===== src/rtl/sort_sched.sv =====
// Batch scheduler for the odd/even sort stage.
// It arbitrates round-robin between two requesters and drives one registered word per cycle.
module sort_sched #(
    parameter int unsigned WIDTH = 32,
    parameter int unsigned CNTW  = 8
) (
    input  logic             clk,
    input  logic             reset,
    input  logic             start,
    input  logic [CNTW-1:0]  batch_len,
    input  logic             req0_valid,
    input  logic [WIDTH-1:0] req0_num,
    output logic             req0_ready,
    input  logic             req1_valid,
    input  logic [WIDTH-1:0] req1_num,
    output logic             req1_ready,
    output logic             sort_enable,
    output logic [WIDTH-1:0] sort_num,
    output logic [CNTW-1:0]  odd_cnt,
    output logic [CNTW-1:0]  even_cnt,
    output logic             busy,
    output logic             done,
    output logic             last_grant
);

    localparam logic [1:0] S_IDLE = 2'd0;
    localparam logic [1:0] S_RUN  = 2'd1;
    localparam logic [1:0] S_DONE = 2'd2;

    logic [1:0]       state;
    logic [CNTW-1:0]  remaining;
    logic             ptr;
    logic             gnt_any;
    logic             gnt_idx;
    logic [WIDTH-1:0] gnt_word;

    // Preferred requester wins if valid, otherwise the other one gets the slot.
    always_comb begin
        gnt_any  = (state == S_RUN) && (req0_valid || req1_valid);
        gnt_idx  = ptr ? req1_valid : !req0_valid;
        gnt_word = gnt_idx ? req1_num : req0_num;
    end

    assign req0_ready = gnt_any && !gnt_idx;
    assign req1_ready = gnt_any && gnt_idx;
    assign busy       = (state == S_RUN);
    assign done       = (state == S_DONE);

    always_ff @(posedge clk or negedge reset) begin
        if (!reset) begin
            state       <= S_IDLE;
            remaining   <= '0;
            ptr         <= 1'b0;
            last_grant  <= 1'b0;
            sort_enable <= 1'b0;
            sort_num    <= '0;
            odd_cnt     <= '0;
            even_cnt    <= '0;
        end else begin
            sort_enable <= 1'b0;
            case (state)
                S_IDLE: begin
                    if (start) begin
                        remaining <= batch_len;
                        odd_cnt   <= '0;
                        even_cnt  <= '0;
                        state     <= (batch_len != '0) ? S_RUN : S_DONE;
                    end
                end
                S_RUN: begin
                    if (gnt_any) begin
                        ptr         <= !gnt_idx;
                        last_grant  <= gnt_idx;
                        remaining   <= remaining - 1'b1;
                        sort_enable <= 1'b1;
                        sort_num    <= gnt_word;
                        if (gnt_word[0]) begin
                            odd_cnt <= odd_cnt + 1'b1;
                        end else begin
                            even_cnt <= even_cnt + 1'b1;
                        end
                        if (remaining == CNTW'(1)) begin
                            state <= S_DONE;
                        end
                    end
                end
                S_DONE: state <= S_IDLE;
                default: state <= S_IDLE;
            endcase
        end
    end

endmodule


===== config.mk =====
export PLATFORM = asap7
export DESIGN_NAME = sort_sched
export DESIGN_NICKNAME = d
export VERILOG_FILES = /design/src/rtl/sort_sched.sv
export SDC_FILE = /design/constraint.sdc
export NUM_CORES = 1
export LEC_CHECK = 0
export BUFFER_PORTS_ARGS = -buffer_cell BUFx3_ASAP7_75t_R
export CORE_ASPECT_RATIO = 2
export CORE_MARGIN = 0.75
export CORE_UTILIZATION = 50
export CORNER = BC
export DETAILED_ROUTE_END_ITERATION = 8
export GPL_ROUTABILITY_DRIVEN = 0
export MAX_ROUTING_LAYER = M5
export PLACE_DENSITY = 0.89
export REMOVE_ABC_BUFFERS = 1
export SYNTH_ARGS = -nofsm -noshare
export SYNTH_HDL_FRONTEND = slang
export SYNTH_SLANG_ARGS = --single-unit
export TNS_END_PERCENT = 30

===== constraint.sdc =====
# times in ps, capacitances in fF
create_clock -name clk -period 220 [get_ports clk]
set_clock_uncertainty 5 [all_clocks]
set_input_delay 22 -clock clk [delete_from_list [all_inputs] [get_ports clk]]
set_output_delay 22 -clock clk [all_outputs]
set_load 5 [all_outputs]

==> results list, run 1 <==
- RSZ-0062 raised after global routing: true
- The worst setup path is launched from a flip-flop.
- At the worst endpoint, the arrival time is 192 ps.
- Drt first-iter violations: 42
* Sequential-to-total area share from yosys stat: 0.446
- Dividing the synthesized area by the synthesized cell count gives 0.131 µm².
- Synthesis handed over a netlist of 396 instances.
- Die Width: 8.70 µm
- The cell sitting at the root of the clock tree is a BUFx4.
- The placed instances occupy a cell area of 68.2 µm².
* Internal reg-to-reg setup slack: 6 ps
* Kind of capture point of the worst setup path: output port
- Detailed placer's ending HPWL: 945 µm
* Total vias in the final route: 4450
- The initial utilization of the core area, before any placement, comes to 0.504.
- The endpoint identified for the worst register-to-register timing path is even_cnt[7].
* Distinct cell type count of the synthesized netlist: 31
- Area of the mapped netlist: 51.8 µm²
- Including well taps, the total number of placed cells is 682.
- Counting cells, the worst reg-to-reg path comes to 7.
- Core region area: 103 µm²
- The analysis attributes to cell leakage a power of 40.0 nW.
- Total power: 0.00297 W
- Hold Worst Slack: -5.14 ps
- Summing all non-filler instances in the final layout gives an area of 72.3 µm².
* Number of rows created at floorplan: 53
- The pre-antenna-repair detailed-routing pass consisted of 4 iterations.
- 131 I/O pins were placed.
* Ratio of total power to cell area: 41100 mW/mm²
* Largest fanout on the critical path: 11
- Slew at the pin closest to its max-slew limit: 162 ps
- Setup violations remaining at the end of the flow were counted as 0.
- Dividing the detail-routed wire length by the instance count gives 1.78 µm.
* I/O Buffers: 130
- Post-detailed-routing wire length: 1.28 mm
* Vias/cell: 6.17
- Max-slew violation count: 0
- Hold WC Path Type: in -> async
- Yosys warning total: 1
- Global routing usage summed across all routing layers: 0.152
- CTS tree: built
- For this run, design rule violations remaining after detail routing come to 0.
* Path type of the worst setup path: reg -> out
- For the worst setup path, the data required time is 193 ps.
* Status: complete, but fails checks
- Utilization after layout: 0.703
- Clock tree synthesis inserted a total of 9 buffers.
* Antenna Violating Nets Remaining: 0
- Worst slew margin relative to its limit: 0.493
* Worst-skew pair later-pin latency: 46 ps
* Number of buffers on the longest clock path: 2
* Antenna cell count: 0
* Launching point of the worst reg2reg path: state[0]
- Number of violations of the max-capacitance limit: 0
* Clock Pin Slew Worst Setup and Hold Paths: 16 ps
- Synth Register Bits: 61
* Ratio of cells with drive above 1 in the final layout: 0.517
- Die span in y: 15.9 µm
* Maximum number of pins on one net before global-route repair: 62
* Clock sinks: 61
- Final Instance Count excl. Fillers: 721
- The floorplan step defined a die boundary enclosing 138 µm².
* Final hold violations: 2
- Fin crit share: 0.994
- Wire length of the first global-routing pass: 2.04 mm
* Remaining Overflow, GRT: 0
- Crit path time final: 219 ps
- Max IR drop VDD: 7.43 mV
* Pre-CTS WS: 16.5 ps
- The clock tree synthesis step divided the H-tree into 3 levels.
* Maximum achievable frequency: 4570 MHz
- The final reports fail on hold timing.
* Fin nets: 687
- Layout-stage area growth over the synthesis result: 39.5%
- The number of global-route vias before repair came to 4423.
* Final Worst Setup Slack: 1.22 ps
cell usage after synthesis:
| cell type | n | area share |
|---|---|---|
| DFFASRHQNx1 | 61 | 0.45 |
| OR2x2 | 12 | 0.020 |
| BUFx3 | 6 | 0.010 |
| OR4x1 | 3 | 0.0059 |
| INVx1 | 65 | 0.055 |
| NAND2x1 | 1 | 0.0017 |
| OAI22x1 | 3 | 0.0084 |
| OAI21x1 | 9 | 0.020 |
| BUFx2 | 11 | 0.015 |
| BUFx4f | 1 | 0.0023 |
| OA211x2 | 6 | 0.014 |
| OA22x2 | 3 | 0.0084 |
| AND5x1 | 2 | 0.0045 |
| NAND2x2 | 2 | 0.0056 |
| AND2x2 | 68 | 0.11 |
| OR5x1 | 2 | 0.0045 |
| AO22x1 | 1 | 0.0025 |
| AND4x1 | 4 | 0.0079 |
| AOI21x1 | 6 | 0.014 |
| INVx2 | 5 | 0.0056 |
| AO211x2 | 1 | 0.0045 |
| AND3x1 | 11 | 0.019 |
| AO21x2 | 1 | 0.0020 |
| OR3x2 | 1 | 0.0020 |
| NOR2x1 | 4 | 0.0068 |
| OR3x1 | 37 | 0.062 |
| OA21x2 | 42 | 0.083 |
| AO32x1 | 6 | 0.014 |
| AO21x1 | 17 | 0.029 |
| AOI22x1 | 4 | 0.011 |
| TIEHIx1 | 1 | 0.00084 |
sequential cells by signal, indices dropped and copies added, names as in the netlist:
signal,count
sort_num,32
even_cnt,8
odd_cnt,8
remaining,8
state,2
last_grant,1
ptr,1
sort_enable,1
layer usage:
| metal | GRT usage | wire length [µm] |
|---|---|---|
| M7 | - | 0 |
| M6 | - | 0 |
| M5 | 0.0638 | 96 |
| M4 | 0.0302 | 112 |
| M3 | 0.269 | 706 |
| M2 | 0.202 | 368 |
worst max-delay path by stage:
stage              from          to  slack, ps  cells past startpoint
2_1_floorplan  state[0]  odd_cnt[5]        -94                      5
3_3_place_gp        ptr  req0_ready         19                      5
3_5_place_dp        ptr  odd_cnt[3]         16                      6
4_1_cts        state[1]  req0_ready       -0.5                      5
5_1_grt        state[0]        busy         -1                      5
6_report       state[0]        busy          1                      5
logic make-up (layout without fill, tap and decap cells):
| kind of cell | Yosys count | in the layout | share of synthesized area |
|---|---|---|---|
| compound gates | 99 | 100 | 0.209 |
| simple gates | 147 | 147 | 0.255 |
| flops | 61 | 61 | 0.446 |
| buf+inv | 88 | 246 | 0.0884 |
| other cells | 1 | 61 | 0.000844 |
placed cells by master, fill, tap and decap left out, types with 2 or more instances in the layout:
master / instances
AND2x2: 67
NAND2x2: 2
BUFx2: 14
BUFx4: 9
OR2x2: 12
AO21x1: 17
AND4x1: 4
OAI22x1: 3
AND3x1: 11
INVx2: 4
BUFx6f: 4
OR3x1: 37
BUFx3: 142
OR4x1: 3
OA21x2: 43
AO32x1: 6
AND5x1: 2
INVx1: 65
OAI21x1: 9
NOR2x1: 4
INVx3: 3
TIEHIx1: 61
AOI21x1: 6
OR5x1: 2
AOI22x1: 4
BUFx8: 4
OA211x2: 6
DFFASRHQNx1: 61
OA22x2: 3
worst max-delay path, stage by stage, from the launching register on:
cell	delay, ps
DFFASRHQNx1	50
BUFx6f	21
INVx2	16
NAND2x2	15
INVx2	18
BUFx3	21
power by group:
group	switching [W]	total, W	leakage, nW	internal [W]
registers	0.000125	0.000817	7.12	0.000692
logic	0.000951	0.00179	31.2	0.000835
clock network	0.000153	0.000366	1.62	0.000213
total	0.00123	0.00297	40.0	0.00174
stage by stage:
step | hold WS, ps | TNS (ps)
floorplan | 0.0965 | -3025
global placement | 31.4 | 0
detailed placement | 32.1 | 0
CTS | 4.07 | -0.490
global route | 0.176 | -1.83
finish | -5.14 | 0
repair_timing:
item                                    4_1_cts  5_1_grt
pin swaps                                     0        2
resized for setup                             5        4
gates cloned                                  2        0
hold buffers                                 13        0
endpoints found under the setup margin        3        3
setup buffers                                 4        4
hold endpoints to repair                     40        0
layout make-up:
type / instances / area [µm²]
Fill cell: 558 / 30.5
Multi-Input combinational cell: 247 / 24.2
Sequential cell: 61 / 23.1
Timing Repair Buffer: 160 / 14.0
Inverter: 70 / 3.15
Tap cell: 106 / 3.09
Tie cell: 61 / 2.67
Clock buffer: 14 / 1.85
Clock inverter: 2 / 0.146
Note: power is estimated with default switching activity, not from simulation.
==> run 2: changes to the inputs <==
CORE_MARGIN = not set   (was 0.75)
CORE_UTILIZATION = 52   (was 50)
CTS_CLUSTER_DIAMETER = 10   (was not set)
PLACE_DENSITY = 0.92   (was 0.89)
==> run 2 against run 1 <==
- the flow now finishes without violations
- critical path depth grew 1
- final area shrank 0.12%
- worst setup slack gained 2.9 ps
- utilization grew 4.4 points
- clock power shrank 7.7%
- routed wire length grew 0.55%
- register-to-register slack gained 8 ps
- sequential cell count is the same
- total power shrank 0.58%
- count of clock-buffer cells in the layout grew 1
- die area grew 5.6%
- critical endpoint is now req1_ready
==> results list, run 2 (synthesized netlist as in run 1, its figures left out) <==
- The number of H-tree levels was 3 (unchanged).
- The most frequent standard cell in the layout excluding fill and tap cells is BUFx3 (unchanged).
* Pre-CTS WS: 17.2 ps (was 16.5 ps)
- Wire length on M4: 131 µm (was 112 µm)
- The largest fanout of any net on the critical path came to 15 (was 11).
- Global routing usage summed across all routing layers: 0.147 (was 0.152)
* Status: finished, final reports clean (was complete, but fails checks)
- The final design area excluding fillers was 72.2 µm² (was 72.3 µm²).
- Leakage dissipation: 40.0 nW (about the same)
- The sequential share of power came to 0.275 (about the same).
- Floorplan die area: 146 µm² (was 138 µm²)
* Crit start category: flip-flop (unchanged)
- DRC violations left: 0 (unchanged)
- The switching power was 0.00122 W (was 0.00123 W).
- The clock power share was 0.114 (was 0.123).
- Leading cell types in the layout, fill and taps excluded: 143 x BUFx3, 66 x AND2x2, 65 x INVx1 (was 142 x BUFx3, 67 x AND2x2, 65 x INVx1)
* Remaining Overflow, GRT: 0 (unchanged)
- The estimated wirelength of the detail-placed design came to 978 µm (was 945 µm).
- Fin nets: 689 (was 687)
- The number of rows in the core area came to 51 (was 53).
* Most flops, register: sort_num (unchanged)
* Fin crit share: 0.981 (was 0.994)
- The total detailed-routing wirelength was 1.29 mm (was 1.28 mm).
* Root Driver: BUFx4 (unchanged)
- The number of setup violations in the final report is 0 (unchanged).
- The slew of the pin with the lowest slew margin came to 186 ps (was 162 ps).
- Instance area after placement: 68.2 µm² (unchanged)
- Final Worst Setup Slack: 4.15 ps (was 1.22 ps)
* Clock Pin Slew Worst Setup and Hold Paths: 15 ps (was 16 ps)
- Hold WC Path Type: in -> async (unchanged)
- Total vias in the final route: 4471 (was 4450)
* Wire length the detailed router placed on M2: 352 µm (was 368 µm)
- The M3 routed wirelength was 707 µm (was 706 µm).
- The highest achievable clock rate is 4630 MHz (was 4570 MHz).
- The max-slew violation count came to 0 (unchanged).
* Number of buffers on the longest clock path: 2 (unchanged)
- Antenna cell count: 0 (unchanged)
- Max IR drop VDD: 8.15 mV (was 7.43 mV)
* Die Width: 9.06 µm (was 8.70 µm)
- Drt first-iter violations: 60 (was 42)
- RSZ-0062 raised after global routing: true (unchanged).
- The number of flip-flops in the largest register was 32 (unchanged).
- CTS tree: built (unchanged)
* I/O Buffers: 130 (unchanged)
- The number of buffers added by the clock tree synthesis step is 9 (unchanged).
- Arrival time at the worst endpoint: 189 ps (was 192 ps)
* Worst slew margin relative to its limit: 0.419 (was 0.493)
- The global-route wire length before repair came to 2.06 mm (was 2.04 mm).
- Antenna Violating Nets Remaining: 0 (unchanged)
- First-pass iteration count of the detailed router: 4 (unchanged)
- The count of boundary I/O pins was 131 (unchanged).
- Fillcell total: 479 (was 558)
- Gate power share: 0.610 (was 0.601)
* Maximum number of pins on one net before global-route repair: 62 (unchanged)
- The data required time at the worst endpoint was 193 ps (about the same).
* Effective utilization at floorplan: 0.536 (was 0.504)
- Ratio of cells with drive above 1 in the final layout: 0.518 (was 0.517)
* Layout-stage area growth over the synthesis result: 39.3% (was 39.5%)
- The count of clock tree sinks came to 61 (unchanged).
* Sw Ratio: 0.414 (about the same)
* Final hold violations: 0 (was 2)
* Die span in y: 16.1 µm (was 15.9 µm)
- The core box area is 96.7 µm² (was 103 µm²).
- The internal power component came to 0.00173 W (was 0.00174 W).
- The worst-skew pair later-pin latency was 45 ps (was 46 ps).
- The number of global-route vias before repair came to 4405 (was 4423).
* Number of violations of the max-capacitance limit: 0 (unchanged)
- The detail-routed net length per standard cell was 1.80 µm (was 1.78 µm).
- Path type of the worst setup path: reg -> out (unchanged)
* Ratio of total power to cell area: 40900 mW/mm² (was 41100 mW/mm²)
- The kind of end point of the critical path is an output port (unchanged).
- The number of vias per cell after detailed routing is 6.23 (was 6.17).
* Crit path time final: 216 ps (was 219 ps)
run 2: changes by cell type in the layout (fill, tap and decap cells not counted), sizes merged:
| cell | delta |
|---|---|
| BUF | +3 |
| INV | -2 |
run 2: timing repair:
| action | in CTS | in global routing |
|---|---|---|
| pin swaps | 1 | 1 |
| resized for setup | 6 | 5 |
| setup endpoints to repair | 2 | 3 |
| hold buffers | 12 | 2 |
| gates cloned | 1 | 0 |
| setup buffers | 4 | 4 |
| endpoints found under the hold margin | 41 | 4 |
run 2: worst max-delay path, stage by stage, from the launching register on:
cell and delay, ps:
DFFASRHQNx1 47, INVx2 9, OR2x2 19, OAI21x1 15, BUFx6f 20, AND2x4 16, BUFx4f 14
run 2: path summary, 6_finish.rpt:
path	cells after the start	startpoint	end	slack [ps]
max	6	ptr	req1_ready	4
min	3	reset	sort_num[13]	1
min reg2reg	1	last_grant	last_grant	35
max in group asynchronous	3	reset	odd_cnt[5]	151
min in group clk	5	batch_len[5]	remaining[5]	9
max reg2reg	6	state[0]	even_cnt[5]	14
run 2: routing by layer:
layer  part of all wire  vias to the layer above  global-route usage
M3                 0.55                      357               0.251
M7                    0                        -                   -
M1                    -                     1678                   -
M5                0.077                        0              0.0624
M2                 0.27                     2350               0.198
M6                    0                        0                   -
M4                 0.10                       86              0.0349
run 2: metrics by stage:
stage | cells | total power (W) | utilization | hold WS [ps] | TNS (ps)
after floorplan | 438 | 0.00207 | - | 0.0965 | -3025
after global placement | 680 | 0.00252 | 0.706 | 31.7 | 0
after detailed placement | 680 | 0.00254 | 0.706 | 32.0 | 0
after CTS | 712 | 0.00292 | 0.740 | 0.536 | 0
after global routing | 718 | 0.00304 | 0.747 | 5.86 | -2.03
final | 718 | 0.00295 | 0.747 | 1.27 | 0
run 2: layout make-up:
type                    count  area (µm²)  share of cell area
multi-input cells         247        24.3               0.336
repair buffers            162        14.2               0.197
flip-flops and latches     61        23.1               0.320
inverters                  70        3.13              0.0434
well taps                 102        2.97              0.0412
clock buffers              15        1.78              0.0246
tie cells                  61        2.67              0.0370
run 2: power groups by stage:
| stage | clock network, W | registers (W) | logic, W |
|---|---|---|---|
| CTS | 0.000340 | 0.000810 | 0.00177 |
| finish | 0.000338 | 0.000812 | 0.00180 |
| detailed placement | 0 | 0.000823 | 0.00172 |
| global route | 0.000353 | 0.000822 | 0.00186 |
| global placement | 0 | 0.000818 | 0.00170 |
| floorplan | 0 | 0.000829 | 0.00125 |
==> run 3: changes to the inputs <==
RECOVER_POWER = 50   (was not set)
==> run 3 against run 2 <==
- fmax is the same
- clock power about the same
- routed wire length stayed put
- first-iteration DRC count did not move
- cell count unchanged
- sequential share of layout area about the same
- total power about the same
- via count stayed put
- die area is the same
==> results list, run 3 (synthesized netlist as in run 1, its figures left out) <==
- Area of all placed cells without fillers: 72.2 µm² (about the same)
- Ratio of cells with drive above 1 in the final layout: 0.518 (unchanged)
- Drt first-iter violations: 60 (unchanged)
- The number of buffers added by the clock tree synthesis step is 9 (unchanged).
- Worst path cell trace: INVx2 > OR2x2 > OAI21x1 > BUFx6f > AND2x4 > BUFx4f (unchanged)
- Antenna Violating Nets Remaining: 0 (unchanged)
- The starting density of the core is 0.536 (unchanged).
- Post-detailed-routing wire length: 1.29 mm (unchanged)
- The kind of end point of the critical path is an output port (unchanged).
* Via count of the first global-routing pass: 4405 (unchanged)
- The cell leakage power was 40.0 nW (about the same).
- Fillcell total: 480 (was 479)
* Total power: 0.00295 W (about the same)
- Slew at the pin closest to its max-slew limit: 237 ps (was 186 ps)
- The max-slew violation count is 0 (unchanged).
- The power per cell area was 40900 mW/mm² (about the same).
* Final-report setup violation count: 0 (unchanged)
* Clock sinks: 61 (unchanged)
- Final hold violations: 0 (unchanged)
- Utilization after layout: 0.747 (about the same)
- Layout-stage area growth over the synthesis result: 39.3% (about the same)
* Number of violations of the max-capacitance limit: 0 (unchanged)
* CTS tree: built (unchanged)
- The highest achievable clock rate is 4630 MHz (unchanged).
* Delay of the slowest cell on the worst path: 47 ps (about the same)
* Die Width: 9.06 µm (unchanged)
* Floorplan die area: 146 µm² (unchanged)
* Final Instance Count excl. Fillers: 718 (unchanged)
- Leading cell types in the layout, fill and taps excluded: 142 x BUFx3, 66 x AND2x2, 65 x INVx1 (was 143 x BUFx3, 66 x AND2x2, 65 x INVx1).
- WP data required: 193 ps (about the same)
- The number of remaining DRC errors was 0 (unchanged).
* CP startpoint: ptr (unchanged)
- The source of the worst register-to-register timing path is state[0] (unchanged).
- I/O Buffers: 130 (unchanged)
* Largest fanout on the critical path: 15 (unchanged)
* Max IR drop VDD: 8.15 mV (about the same)
- Vias/cell: 6.23 (unchanged)
- Arrival time at the worst endpoint: 189 ps (about the same)
- The number of search-and-repair iterations in the first detailed-routing pass was 4 (unchanged).
- The kind of start point of the critical path was a flip-flop (unchanged).
* Fin nets: 689 (unchanged)
- Number of rows created at floorplan: 51 (unchanged)
- Capture instance of the worst register-to-register path: even_cnt[5] (unchanged)
* Most frequent standard cell in the layout excluding fill and tap cells: BUFx3 (unchanged)
- The clock tree buffer depth is 2 (unchanged).
- Status: finished, final reports clean (unchanged)
- The number of H-tree levels is 3 (unchanged).
* Path type of the worst setup path: reg -> out (unchanged)
- Core region area: 96.7 µm² (unchanged)
* Hold WC Path Type: in -> reg (was in -> async)
- The detail-routed net length per standard cell was 1.80 µm (unchanged).
- The most flop-heavy register is sort_num (unchanged).
- Root Driver: BUFx4 (unchanged)
- The instance area at placement was 68.2 µm² (unchanged).
- Setup TNS after final layout: 0 ps (unchanged)
- The global route total overflow came to 0 (unchanged).
- The pin count of the biggest net entering global routing was 62 (unchanged).
- Worst-skew pair later-pin latency: 45 ps (about the same)
* Wire length of the first global-routing pass: 2.06 mm (unchanged)
* Global routing usage summed across all routing layers: 0.147 (unchanged)
* Clock Pin Slew Worst Setup and Hold Paths: 15 ps (about the same)
- Internal reg-to-reg setup slack: 14 ps (about the same)
* RSZ-0062 raised after global routing: true (unchanged)
- Worst slew margin relative to its limit: 0.261 (was 0.419)
- Worst setup path endpoint: req1_ready (unchanged)
- Crit path time final: 216 ps (about the same)
* Cell total after placement: 680 (unchanged)
- Die span in y: 16.1 µm (unchanged)
- The number of antenna cells inserted is 0 (unchanged).
- FF-to-FF path depth: 6 (unchanged)
- # IOs: 131 (unchanged)
* Detailed placer's ending HPWL: 978 µm (unchanged)
- The slowest stage cell on the critical path is DFFASRHQNx1 (unchanged).
- The number of flip-flops in the largest register was 32 (unchanged).
* Fin crit share: 0.981 (about the same)
- The via count came to 4471 (unchanged).
[run 3: per-stage QoR]
step / hold WS, ps / setup WS (ps)
2_1_floorplan: 0.0965 / -93.7
3_3_place_gp: 31.7 / 20.0
3_5_place_dp: 32.0 / 17.2
4_1_cts: 0.536 / 1.34
5_1_grt: 5.86 / -2.03
6_report: 8.77 / 4.15
[run 3: report_power, final]
part	switching, W	internal [W]	total (W)
Clock	0.000142	0.000196	0.000338
Sequential	0.000120	0.000693	0.000813
Combinational	0.000960	0.000843	0.00180
Total	0.00122	0.00173	0.00295
[run 3: layer usage]
metal / wire (µm) / track usage
M7: 0 / -
M6: 0 / -
M5: 99 / 0.0624
M4: 131 / 0.0349
M3: 707 / 0.251
M2: 352 / 0.198
[run 3: how the worst min path moves through the flow]
stage	from	end	slack, ps	cells after the start
6_report	batch_len[5]	remaining[5]	9	5
5_1_grt	batch_len[5]	remaining[5]	6	5
4_1_cts	req1_num[0]	odd_cnt[2]	0.5	4
3_5_place_dp	batch_len[3]	remaining[3]	32	3
3_3_place_gp	batch_len[4]	remaining[4]	32	3
2_1_floorplan	reset	even_cnt[0]	0.1	0
[run 3: final cells by class]
| type | count | area (µm²) | area share |
|---|---|---|---|
| multi-input cells | 247 | 24.3 | 0.336 |
| flip-flops and latches | 61 | 23.1 | 0.320 |
| inverters | 70 | 3.13 | 0.0434 |
| tie cells | 61 | 2.67 | 0.0370 |
| repair buffers | 162 | 14.2 | 0.197 |
| clock buffers | 15 | 1.78 | 0.0246 |
| well taps | 102 | 2.97 | 0.0412 |
[run 3: critical path, delay by kind of cell (launching register included)]
| kind | cells | cell delay, ps |
|---|---|---|
| buffers and inverters | 3 | 43 |
| AOI/OAI and AO/OA | 1 | 15 |
| DFF | 1 | 47 |
| and+or+nand+nor | 2 | 35 |
[run 3: what timing repair did]
item,CTS,global route
hold buffers,12,2
cloned,1,0
endpoints found under the setup margin,2,3
hold endpoints to repair,41,4
pin swaps,1,1
gates resized for setup,6,5
setup buffers,4,4
